File: src/rtl/uart_pkg.sv
// Shared UART definitions used by the receiver and the transmitter.
package uart_pkg;

    // Receiver FSM state encoding.
    typedef enum logic [2:0] {
        IDLE      = 3'd0,
        START     = 3'd1,
        DATA      = 3'd2,
        STOP      = 3'd3,
        WAIT_IDLE = 3'd4
    } uart_state_t;

    localparam int   UART_DATA_BITS = 8;
    localparam logic START_BIT      = 1'b0;
    localparam logic STOP_BIT       = 1'b1;
    localparam logic IDLE_LEVEL     = 1'b1;

endpackage

File: src/rtl/uart_sync.sv
// N-flop synchroniser for an asynchronous single-bit input.
// Resets to 1 so a serial line reads as idle straight out of reset.
module uart_sync #(
    parameter int STAGES = 2
) (
    input  logic clk,
    input  logic reset_n,
    input  logic d,
    output logic q
);

    logic [STAGES-1:0] sync_q;

    // Shift the raw input through the flop chain.
    always_ff @(posedge clk or negedge reset_n) begin
        if (!reset_n) begin
            sync_q <= '1;
        end else begin
            sync_q <= {sync_q[STAGES-2:0], d};
        end
    end

    assign q = sync_q[STAGES-1];

endmodule

File: src/rtl/uart_rx.sv
// 8N1 UART receiver: synchronises rx, samples each bit at its midpoint
// with a clock-count timer, and strobes out each byte or a framing error.
//
// Output handshake: data_valid is a one-cycle strobe with no backpressure;
// data_out holds the byte from that strobe until the next good frame.
// frame_err is a one-cycle strobe and never coincides with data_valid.
// The current FSM state is visible on the internal signal state_q.
module uart_rx
    import uart_pkg::*;
#(
    parameter int CLKS_PER_BIT = 16,
    parameter int SYNC_STAGES  = 2
) (
    input  logic       clk,
    input  logic       reset_n,
    input  logic       rx,
    output logic [7:0] data_out,
    output logic       data_valid,
    output logic       frame_err,
    output logic       busy
);

    localparam int            CW      = $clog2(CLKS_PER_BIT);
    localparam logic [CW-1:0] FULL_M1 = CW'(CLKS_PER_BIT - 1);
    localparam logic [CW-1:0] HALF_M1 = CW'(CLKS_PER_BIT / 2 - 1);
    localparam logic [2:0]    LAST_BIT = 3'(UART_DATA_BITS - 1);

    logic rs;

    uart_state_t                 state_q, state_d;
    logic [CW-1:0]               cnt_q, cnt_d;
    logic [2:0]                  bit_idx_q, bit_idx_d;
    logic [UART_DATA_BITS-1:0]   shift_q, shift_d;
    logic [UART_DATA_BITS-1:0]   data_q, data_d;
    logic                        valid_q, valid_d;
    logic                        ferr_q, ferr_d;

    uart_sync #(
        .STAGES (SYNC_STAGES)
    ) u_sync (
        .clk     (clk),
        .reset_n (reset_n),
        .d       (rx),
        .q       (rs)
    );

    // State, timers, shift register and output strobes.
    always_ff @(posedge clk or negedge reset_n) begin
        if (!reset_n) begin
            state_q   <= IDLE;
            cnt_q     <= '0;
            bit_idx_q <= '0;
            shift_q   <= '0;
            data_q    <= '0;
            valid_q   <= 1'b0;
            ferr_q    <= 1'b0;
        end else begin
            state_q   <= state_d;
            cnt_q     <= cnt_d;
            bit_idx_q <= bit_idx_d;
            shift_q   <= shift_d;
            data_q    <= data_d;
            valid_q   <= valid_d;
            ferr_q    <= ferr_d;
        end
    end

    // Next-state logic; counters are cleared whenever a state is entered.
    always_comb begin
        state_d   = state_q;
        cnt_d     = cnt_q + 1'b1;
        bit_idx_d = bit_idx_q;
        shift_d   = shift_q;
        data_d    = data_q;
        valid_d   = 1'b0;
        ferr_d    = 1'b0;
        case (state_q)
            IDLE: begin
                cnt_d = '0;
                if (rs == START_BIT) begin
                    state_d = START;
                end
            end
            START: begin
                // Half a bit in: confirm the start bit is still low.
                if (cnt_q == HALF_M1) begin
                    cnt_d     = '0;
                    bit_idx_d = '0;
                    state_d   = (rs == START_BIT) ? DATA : IDLE;
                end
            end
            DATA: begin
                if (cnt_q == FULL_M1) begin
                    cnt_d              = '0;
                    shift_d[bit_idx_q] = rs;
                    if (bit_idx_q == LAST_BIT) begin
                        bit_idx_d = '0;
                        state_d   = STOP;
                    end else begin
                        bit_idx_d = bit_idx_q + 3'd1;
                    end
                end
            end
            STOP: begin
                if (cnt_q == FULL_M1) begin
                    cnt_d = '0;
                    if (rs == STOP_BIT) begin
                        data_d  = shift_q;
                        valid_d = 1'b1;
                        state_d = IDLE;
                    end else begin
                        ferr_d  = 1'b1;
                        state_d = WAIT_IDLE;
                    end
                end
            end
            WAIT_IDLE: begin
                // Break or stuck-low line: hold off until the line idles.
                cnt_d = '0;
                if (rs == IDLE_LEVEL) begin
                    state_d = IDLE;
                end
            end
            default: begin
                cnt_d   = '0;
                state_d = IDLE;
            end
        endcase
    end

    assign data_out   = data_q;
    assign data_valid = valid_q;
    assign frame_err  = ferr_q;
    assign busy       = (state_q != IDLE);

endmodule
File: config.mk
export PLATFORM = asap7
export DESIGN_NAME = uart_rx
export DESIGN_NICKNAME = d
export VERILOG_FILES = /design/src/rtl/uart_pkg.sv /design/src/rtl/uart_sync.sv /design/src/rtl/uart_rx.sv
export SDC_FILE = /design/constraint.sdc
export NUM_CORES = 1
export LEC_CHECK = 0
export ABC_CLOCK_PERIOD_IN_PS = 650
export BUFFER_PORTS_ARGS = -buffer_cell BUFx2_ASAP7_75t_R
export CORE_ASPECT_RATIO = 0.5
export CORE_MARGIN = 0.75
export CORE_UTILIZATION = 63
export CORNER = TC
export DETAILED_ROUTE_END_ITERATION = 8
export HOLD_SLACK_MARGIN = 5.0
export PLACE_DENSITY = 0.87
export REMOVE_ABC_BUFFERS = 1
export SETUP_SLACK_MARGIN = 15.0
export SYNTH_ARGS = -nofsm -noshare
export SYNTH_HDL_FRONTEND = slang
export SYNTH_SLANG_ARGS = --single-unit
File: constraint.sdc
# times in ps, capacitances in fF
create_clock -name clk -period 650 [get_ports clk]
set_input_delay 32.5 -clock clk [delete_from_list [all_inputs] [get_ports clk]]
set_output_delay 32.5 -clock clk [all_outputs]
set_load 10 [all_outputs]
# Yosys cells after proc, flatten, opt, wreduce, memory -nomap -nowiden
# Cells that the tools add are included.
# W data, S select, Z words.
dict set report word_totals {
  word_cells 59
  reg_bits 30
  output_inout_bits 11
  input_bits 3
}
dict set report op_classes {
  mux 25
  n_eq_ne 13
  reduce_logical 9
  n_lt_le_gt_ge 2
  n_addsub 2
}
# cell n
set op_table {}
lappend op_table {{$mux W3} 10}
lappend op_table {{$pmux W3 S5} 1}
lappend op_table {{$ne A2 B2 Y1 const B} 5}
lappend op_table {{$bwmux W8} 1}
lappend op_table {{$mux W4} 2}
lappend op_table {{$pmux W4 S2} 1}
lappend op_table {{$mux W1} 7}
lappend op_table {{$eq A3 B2 Y1 const B} 2}
lappend op_table {{$eq A3 B3 Y1 const B} 2}
lappend op_table {{$pmux W3 S2} 1}
lappend op_table {{$reduce_and A3 Y1} 2}
lappend op_table {{$reduce_and A6 Y1} 1}
lappend op_table {{$add A4 B1 Y4 const B} 1}
lappend op_table {{$eq A4 B3 Y1 const B} 1}
lappend op_table {{$eq A4 B4 Y1 const B} 1}
lappend op_table {{$lt A3 B4 Y1 const B} 1}
lappend op_table {{$add A3 B1 Y3 const B} 1}
lappend op_table {{$demux W1 S3} 1}
lappend op_table {{$eq A3 B1 Y1 const B} 1}
lappend op_table {{$ge A3 B1 Y1 const B} 1}
lappend op_table {{$logic_not A3 Y1} 1}
lappend op_table {{$reduce_bool A3 Y1} 1}
lappend op_table {{$mux W2} 1}
lappend op_table {{$ne A2 B1 Y1 const B} 1}
lappend op_table {{other kinds (4)} 4}

# Logic depth before layout (Yosys ltp)
# Gate-level depths: netlist of the first run.
dict set report depth {
  depth_word 5
  ltp_mapped 8
  ltp_nobuf 5
}

# Modules after synthesis
# Synthesis of the first run repeated with hierarchy kept, for this count alone.
dict set report unflattened {
  hier_cells 148
  area_unflattened_um2 22.147
}
# module seq_area_each_um2 area_per_inst_um2 cells_per_inst instances
set modules_own_cells {}
lappend modules_own_cells {uart_rx 10.614 21.199 143 1}
lappend modules_own_cells {uart_sync 0.758 0.948 5 1}

# Least setup slack after synthesis of the first run
# OpenSTA, ideal clock, no wires.
dict set report synth_path {
  path_kind {reg-to-reg}
  from {reg cnt_q[3]}
  to {reg shift_q[2]}
  arrival_ps 261.6
  stages_incl_launch_ff 6
  setup_time_ps 19.0
  required_ps 631.0
  path_buffers 0
  path_slack_ps 369.5
  period_less_slack_ps 280.5
  cell_sequence {DFFASRHQNx1 OR4x1 OR5x1 OR3x1 NAND2x1 OA21x2}
}
dict set report synth_between {
  elab_chain_cells 2
}
# item line
set synth_rtl {}
lappend synth_rtl {{from (decl)} uart_rx.sv:31} ;# logic [CW-1:0] cnt_q, cnt_d;
lappend synth_rtl {{from (signal assigned)} uart_rx.sv:59} ;# cnt_q <= cnt_d;
lappend synth_rtl {{$eq A4 B4 Y1} uart_rx.sv:93} ;# if (cnt_q == FULL_M1) begin
lappend synth_rtl {{$reduce_and A2 Y1 (no source line)} --}
lappend synth_rtl {{to (signal assigned)} uart_rx.sv:61} ;# shift_q <= shift_d;
lappend synth_rtl {{to (decl)} uart_rx.sv:33} ;# logic [UART_DATA_BITS-1:0] shift_q, shift_d;
# Every way passes these cells.
# A chain may end at the register's enable or synchronous reset.

# Worst setup path after layout of the first run
dict set report layout_path {
  from {reg state_q[0]}
  to {reg data_q[6] (netlist: data_out[6])}
}
dict set report layout_between {
  elab_chain_cells 2
}
# item line
set layout_rtl {}
lappend layout_rtl {{from (decl)} uart_rx.sv:30} ;# uart_state_t state_q, state_d;
lappend layout_rtl {{from (signal assigned)} uart_rx.sv:58} ;# state_q <= state_d;
lappend layout_rtl {{$eq A3 B2 Y1} uart_rx.sv:77} ;# case (state_q)
lappend layout_rtl {{$reduce_and A3 Y1 (no source line)} --}
lappend layout_rtl {{to (signal assigned)} uart_rx.sv:62} ;# data_q <= data_d;
lappend layout_rtl {{to (decl)} uart_rx.sv:34} ;# logic [UART_DATA_BITS-1:0] data_q, data_d;
# Every way passes these cells.

==> results of run 1 <==
## layer usage
| metal | routed length, um | vias to the layer above | track usage |
|---|---|---|---|
| M7 | 0 | - | 0 |
| M6 | 0 | 0 | 0 |
| M5 | 11 | 0 | 0.0351 |
| M4 | 29 | 13 | 0.0322 |
| M3 | 150 | 79 | 0.151 |
| M2 | 126 | 785 | 0.185 |
| M1 | - | 534 | - |
## where the power goes
group	switching, mW	total, mW	internal (mW)
logic	0.0261	0.0467	0.0206
clock network	0.0183	0.0391	0.0208
registers	0.00890	0.0492	0.0403
## stage by stage
step	util	power (mW)	setup slack, ps
global route	0.754	0.140	319
CTS	0.754	0.135	333
detailed placement	0.723	0.0960	336
finish	0.754	0.135	328
global placement	0.723	0.0953	343
floorplan	-	0.0896	361
## worst paths after layout
kind / startpoint / to / slack [ps] / cells after the start
setup / recovery: state_q[0] / data_out[6] / 328 / 4
hold / removal: rx / u_sync.sync_q[0] / 13 / 3
setup reg to reg: state_q[0] / data_out[6] / 328 / 4
hold reg to reg: u_sync.sync_q[0] / u_sync.sync_q[1] / 46 / 1
max in group asynchronous: reset_n / u_sync.sync_q[0] / 566 / 2
min in group asynchronous: reset_n / data_valid / 16 / 2
## sequential cells by signal (all words and copies together) (netlist names)
signal,count
data_out,8
shift_q,8
cnt_q,4
bit_idx_q,3
state_q,3
u_sync.sync_q,2
data_valid,1
frame_err,1
## placed cells by master, fill, tap and decap left out, types with 3 or more instances in the layout
cell type    netlist  final
DFFASRHQNx1       30     30
OR3x1              8      8
OAI21x1            3      3
OR4x1              4      4
AND3x1             6      6
OA21x2            16     16
TIEHIx1            1     30
NAND2x1           22     22
BUFx2              3     22
AO21x1             3      3
AND2x2             6      6
AOI21x1            3      3
INVx1             20     20
## worst max-delay path, delay by kind of cell, from the launching register on
family | cells | cell delay [ps]
AO/OA/AOI/OAI | 1 | 43
flip-flops | 1 | 92
buffers and inverters | 1 | 43
AND/OR/NAND/NOR | 2 | 121
## final cells by class
| type | instances | area, um2 | share of cell area |
|---|---|---|---|
| tap | 30 | 0.875 | 0.0349 |
| multi-input combinational | 86 | 8.66 | 0.345 |
| sequential | 30 | 11.4 | 0.453 |
| tie | 30 | 1.31 | 0.0523 |
| inverter | 20 | 0.875 | 0.0349 |
| timing repair buffer | 16 | 1.17 | 0.0465 |
| clock buffer | 8 | 0.816 | 0.0326 |
## cells by family after synthesis
family / synth area share
flip-flops: 0.529
AO/OA/AOI/OAI: 0.167
AND/OR/NAND/NOR: 0.221
buffers and inverters: 0.0658
XOR/XNOR: 0.0149
other: 0.00204
==> run summary, run 1 <==
CRITICAL PATH
---------------------------------------------------------------------------------
Crit-path cells                                                      INVx1, AND3x1, AND3x1, OA21x2
Critical path's slowest cell                                          DFFASRHQNx1
Required time at the endpoint of the critical path                         683 ps
Data arrival time at the worst-slack endpoint                              355 ps
Top fanout value on the critical path                                          17
CP Capture Type                                                              flop
Setup crit start kind                                                        flop
Cell mode on critical path                                                 AND3x1
Peak per-stage delay on the critical path                                   92 ps
Kind of critical path                                                     reg2reg

CTS
---------------------------------------------------------------------------------
# resized after CTS                                                             0
TritonCTS clock tree                                                        built
# clock sinks                                                                  30
Setup repair bufs after CTS                                                     0
CTS root buf                                                                BUFx2
CTS buffer count                                                                5
Clk Latency, worst-skew pair                                                51 ps
Clock H-tree levels                                                             2
Clock buffer depth                                                              2
CTS Hold Bufs                                                                   3
Register clock-pin slew on the reported worst setup and hold paths          28 ps

YOSYS
---------------------------------------------------------------------------------
Sequential area share after synthesis                                       0.529
Number of storage elements in the synthesis netlist                            30
Top_reg_cell synth                                                    DFFASRHQNx1
Async set-or-reset flop fraction in the synthesized netlist                  1.00
Cell area after synthesis                                                21.5 um2
Synth Area per Inst                                                     0.150 um2
Top cells by instance count after synthesis                          30 x DFFASRHQNx1, 22 x NAND2x1, 20 x INVx1
Count of unique library cells instantiated by Yosys                            25
Top-count cell post-synth                                             DFFASRHQNx1
Post-synth top area share                                                   0.529
Yosys top cell by area                                                DFFASRHQNx1
Synthesis Warnings                                                              1
Cells after synthesis                                                         143
Cell types with the largest area share after synthesis               DFFASRHQNx1 53%, NAND2x1 9.0%, OA21x2 7.6%

PLACE
---------------------------------------------------------------------------------
Placed instance count                                                         209
Routability cong.                                                           0.539
HPWL after detailed placement                                              211 um
Total of buffers placed on input and output ports                              13
Instance area at placement                                               24.0 um2

DIE
---------------------------------------------------------------------------------
Die footprint                                                            54.9 um2
Effective utilization at floorplan                                          0.647
Chip height                                                               5.63 um
Number of placement rows                                                       15
Core Box Area                                                            33.2 um2
Die X-Extent                                                              9.76 um
Boundary pin count                                                             14

ROUTING
---------------------------------------------------------------------------------
Vias after detailed routing                                                 1,411
Iteration-0 DRC count of the detailed router                                   46
Avg Vias per Cell                                                            6.41
WL/cell                                                                   1.45 um
Total DRC errors in the routed layout                                           0
First-pass DRT Iterations                                                       4
Wire length after detailed routing                                         318 um
Final ANT Viol Nets                                                             0

TIMING
---------------------------------------------------------------------------------
Worst clock skew                                                          4.44 ps
Actual transition at the worst max-transition pin                          148 ps
Number of setup violations in the final report                                  0
Post-Route Hold Slack                                                     13.0 ps
Peak clock frequency supported by timing                                 3110 MHz
Aggregate negative setup slack                                               0 ps
Final critical path time including I/O delays and setup                    322 ps
Hold Fails Final Rpt                                                            0
Max transition margin                                                       0.538
Setup repair after global routing missed its margin                            no
Tcrit/Tclk final                                                            0.495
Number of pins exceeding their max-slew limit in the final report               0

FINAL LAYOUT
---------------------------------------------------------------------------------
Area overhead of the layout relative to synthesis                           16.7%
FILL cells                                                                    174
Total number of nets in the final design                                      192
Number of inserted diodes                                                       0
Non-Filler Cell Area, Final                                              25.1 um2
Fraction of layout cells with a size suffix above 1                         0.279
Final Instance Count excl. Fillers                                            220

GLOBAL ROUTE
---------------------------------------------------------------------------------
Maximum number of pins on one net before global-route repair                   31
Final global-route overflow total                                               0
First-pass GRT wire length                                                 552 um
Via count of the first global-routing pass                                  1,266
Overall fraction of global-route tracks in use                             0.0820

PWR
---------------------------------------------------------------------------------
Total power divided by cell area                                      5390 nW/um2
VDD IR max                                                              0.00167 V
Leakage dissipation                                                       17.6 nW

RUN STATUS
---------------------------------------------------------------------------------
Run status                                                           finished, final reports clean

MIN PATH
---------------------------------------------------------------------------------
Class of the tightest hold or removal check                                in2reg

JOB
---------------------------------------------------------------------------------
Max capacitance violation total                                                 0

(Power assumes the default switching activity.)
==> run 2, diff against run 1 <==
--- a/config.mk
+++ b/config.mk
@@ -5,15 +5,15 @@
 export SDC_FILE = /design/constraint.sdc
 export NUM_CORES = 1
 export LEC_CHECK = 0
-export ABC_CLOCK_PERIOD_IN_PS = 650
+export ABC_CLOCK_PERIOD_IN_PS = 270
 export BUFFER_PORTS_ARGS = -buffer_cell BUFx2_ASAP7_75t_R
 export CORE_ASPECT_RATIO = 0.5
 export CORE_MARGIN = 0.75
-export CORE_UTILIZATION = 63
+export CORE_UTILIZATION = 53
 export CORNER = TC
 export DETAILED_ROUTE_END_ITERATION = 8
 export HOLD_SLACK_MARGIN = 5.0
-export PLACE_DENSITY = 0.87
+export PLACE_DENSITY = 0.79
 export REMOVE_ABC_BUFFERS = 1
 export SETUP_SLACK_MARGIN = 15.0
 export SYNTH_ARGS = -nofsm -noshare
==> constraint.sdc (replaced) <==
# times in ps, capacitances in fF
create_clock -name clk -period 270 [get_ports clk]
set_input_delay 13.5 -clock clk [delete_from_list [all_inputs] [get_ports clk]]
set_output_delay 13.5 -clock clk [all_outputs]
set_load 10 [all_outputs]
==> run 2 against run 1 <==
Against the previous run: die area rose by 15%; largest cell class unchanged; highest routed layer unchanged; critical path type unchanged; wire length rose by 9.1%; hold slack got worse by 3.8 ps; global-route usage fell by 0.69 points; setup slack got worse by 320 ps.
==> run summary, run 2 (same netlist as run 1, synthesis figures left out) <==
RUN STATUS
---------------------------------------------------------------------------------
Run status                                                           finished, final reports clean

ROUTING
---------------------------------------------------------------------------------
Routed length on M2                                                        138 um   +9.5%
Routed wire length on M3                                                   165 um   +10%
First-pass DRT Iterations                                                       3   -1
Vias after detailed routing                                                 1,537   +8.9%
Iteration-0 DRC count of the detailed router                                   45   -2.2%
Avg Vias per Cell                                                            6.12   -4.5%
Sum of M4 wire segment lengths after detailed routing                       33 um   +14%
WL/cell                                                                   1.38 um   -4.4%
Wire length after detailed routing                                         347 um   +9.1%
Total DRC errors in the routed layout                                           0   unchanged
Final ANT Viol Nets                                                             0   unchanged

FINAL LAYOUT
---------------------------------------------------------------------------------
FILL cells                                                                    206   +18%
Combined flip-flop and latch cell area                                   11.4 um2   unchanged
Area of the multi-input gates                                            8.68 um2   +0.17%
Number of inserted diodes                                                       0   unchanged
Area overhead of the layout relative to synthesis                           28.4%
Post-route core utilization                                                 0.712   -0.0420
Top library cells by usage in the layout, fill and taps aside        30 x DFFASRHQNx1, 30 x TIEHIx1, 25 x BUFx2, 24 x BUFx3, 22 x NAND2x1
Fraction of layout cells with a size suffix above 1                         0.384   +0.105
Total number of nets in the final design                                      221   +15%

CRITICAL PATH
---------------------------------------------------------------------------------
CP Capture Type                                                              flop
Required time at the endpoint of the critical path                         306 ps   -378 ps
Setup crit start kind                                                        flop
Kind of critical path                                                     reg2reg
Top fanout value on the critical path                                           5   -12
Data arrival time at the worst-slack endpoint                              302 ps   -53 ps
Slack of the worst reg-to-reg path                                           4 ps   -324 ps

PLACE
---------------------------------------------------------------------------------
Total of buffers placed on input and output ports                              13   unchanged
Dpl ws                                                                   -2.59 ps   -339 ps
Routability cong.                                                           0.539   -0.11%
HPWL after detailed placement                                              238 um   +13%

GLOBAL ROUTE
---------------------------------------------------------------------------------
Maximum number of pins on one net before global-route repair                   29   -6.5%
Overall fraction of global-route tracks in use                             0.0752   -0.00686
Via count of the first global-routing pass                                  1,349   +6.6%
First-pass GRT wire length                                                 587 um   +6.3%
Final global-route overflow total                                               0   unchanged

TIMING
---------------------------------------------------------------------------------
Tcrit/Tclk final                                                            0.986   +0.491
Peak clock frequency supported by timing                                 3760 MHz   +21%
Final critical path time including I/O delays and setup                    266 ps   -55.6 ps
Setup repair after global routing missed its margin                           yes
Worst clock skew                                                          5.47 ps   +1.02 ps
Actual transition at the worst max-transition pin                          122 ps   -25.4 ps
Hold Fails Final Rpt                                                            0   unchanged
Max transition margin                                                       0.618   +0.0795
Number of pins exceeding their max-slew limit in the final report               0   unchanged
Number of setup violations in the final report                                  0   unchanged
Post-Route Hold Slack                                                     9.19 ps   -3.81 ps
Min setup slack post-route                                                3.89 ps   -324 ps

PWR
---------------------------------------------------------------------------------
Reported net switching power                                             0.137 mW   +160%
Leakage dissipation                                                       22.0 nW   +25%
Fraction of power spent switching nets                                      0.400   +0.00528
VDD IR max                                                              0.00379 V   +130%
Sequential share of power                                                   0.304   -0.060
Part of the total power dissipated in the clock network                     0.237   -0.053
Total power divided by cell area                                     12,400 nW/um2   +130%
Pint                                                                     0.206 mW   +150%
Relative contribution of combinational cells to total power                 0.459   +0.113

DIE
---------------------------------------------------------------------------------
Chip height                                                               6.00 um   +6.6%
Boundary pin count                                                             14   unchanged
Number of placement rows                                                       16   +1
Die X-Extent                                                              10.5 um   +7.6%
Die footprint                                                            63.1 um2   +15%
Core Box Area                                                            38.7 um2   +16%
Effective utilization at floorplan                                          0.555   -0.0915

JOB
---------------------------------------------------------------------------------
Max capacitance violation total                                                 0   unchanged

CTS
---------------------------------------------------------------------------------
CTS buffer count                                                                5   unchanged
Clock H-tree levels                                                             2   unchanged
Clock buffer depth                                                              2   unchanged
# clock sinks                                                                  30   unchanged
TritonCTS clock tree                                                        built
Clk Latency, worst-skew pair                                                52 ps   about the same
Register clock-pin slew on the reported worst setup and hold paths          29 ps   +2 ps
CTS root buf                                                                BUFx2

MIN PATH
---------------------------------------------------------------------------------
Class of the tightest hold or removal check                                in2reg

## run 2: cell count changes in the layout (fill, tap and decap cells not counted)
cell,previous run,this run
BUFx2,22,25
AND3x1,6,5
BUFx6f,0,1
AND3x2,0,1
BUFx3,0,24
INVx1,20,19
BUFx10,1,0
INVx3,0,3
## run 2: worst paths after layout
check / start / to / cells after the start
min in group asynchronous: reset_n / u_sync.sync_q[0] / 5
setup reg to reg: cnt_q[1] / shift_q[2] / 5
hold / removal: rx / u_sync.sync_q[0] / 4
setup / recovery: cnt_q[1] / shift_q[2] / 5
max in group asynchronous: reset_n / state_q[2] / 5
hold reg to reg: u_sync.sync_q[0] / u_sync.sync_q[1] / 1
## run 2: stage by stage
| step | power (mW) | std cells | instance area, um2 | setup TNS, ps |
|---|---|---|---|---|
| 2_1_floorplan | 0.216 | 166 | 22.2 | -201 |
| 3_3_place_gp | 0.248 | 227 | 25.6 | 0 |
| 3_5_place_dp | 0.251 | 227 | 25.6 | -5.24 |
| 4_1_cts | 0.335 | 246 | 27.1 | -4.61 |
| 5_1_grt | 0.356 | 251 | 27.6 | -1.81 |
| 6_report | 0.343 | 251 | 27.6 | 0 |
## run 2: layout make-up
| cell class | instances | area share |
|---|---|---|
| Sequential cell | 30 | 0.412 |
| Multi-Input combinational cell | 86 | 0.314 |
| Timing Repair Buffer | 45 | 0.134 |
| Tie cell | 30 | 0.0476 |
| Tap cell | 32 | 0.0338 |
| Inverter | 20 | 0.0328 |
| Clock buffer | 6 | 0.0196 |
| Clock inverter | 2 | 0.00529 |
## run 2: what timing repair did
| action | 4_1_cts | 5_1_grt |
|---|---|---|
| hold buffers | 8 | 0 |
| hold endpoints to repair | 31 | 0 |
| resized for setup | 0 | 4 |
| setup buffers | 3 | 5 |
| pin swaps | 5 | 5 |
| setup endpoints to repair | 6 | 10 |
## run 2: layer usage
layer  global-route usage  vias to the layer above  share of wire
M7                      0                        -              0
M6                      0                        0              0
M5                 0.0332                        0          0.026
M4                 0.0257                       12          0.095
M3                  0.139                       96           0.48
M2                  0.175                      837           0.40
M1                      -                      592              -
## run 2: worst max-delay path: stages (launching register included)
cell,delay (ps)
DFFASRHQNx1,65
OR4x1,50
OR5x1,57
OR3x1,40
NAND2x1,14
OA21x2,24
## run 2: power by group through the flow
| stage | Combinational, mW | Sequential, mW | Clock (mW) |
|---|---|---|---|
| after global placement | 0.140 | 0.108 | 0 |
| after CTS | 0.148 | 0.105 | 0.0823 |
| final | 0.157 | 0.104 | 0.0814 |
| after global routing | 0.164 | 0.105 | 0.0865 |
| after detailed placement | 0.142 | 0.108 | 0 |
| after floorplan | 0.0974 | 0.118 | 0 |
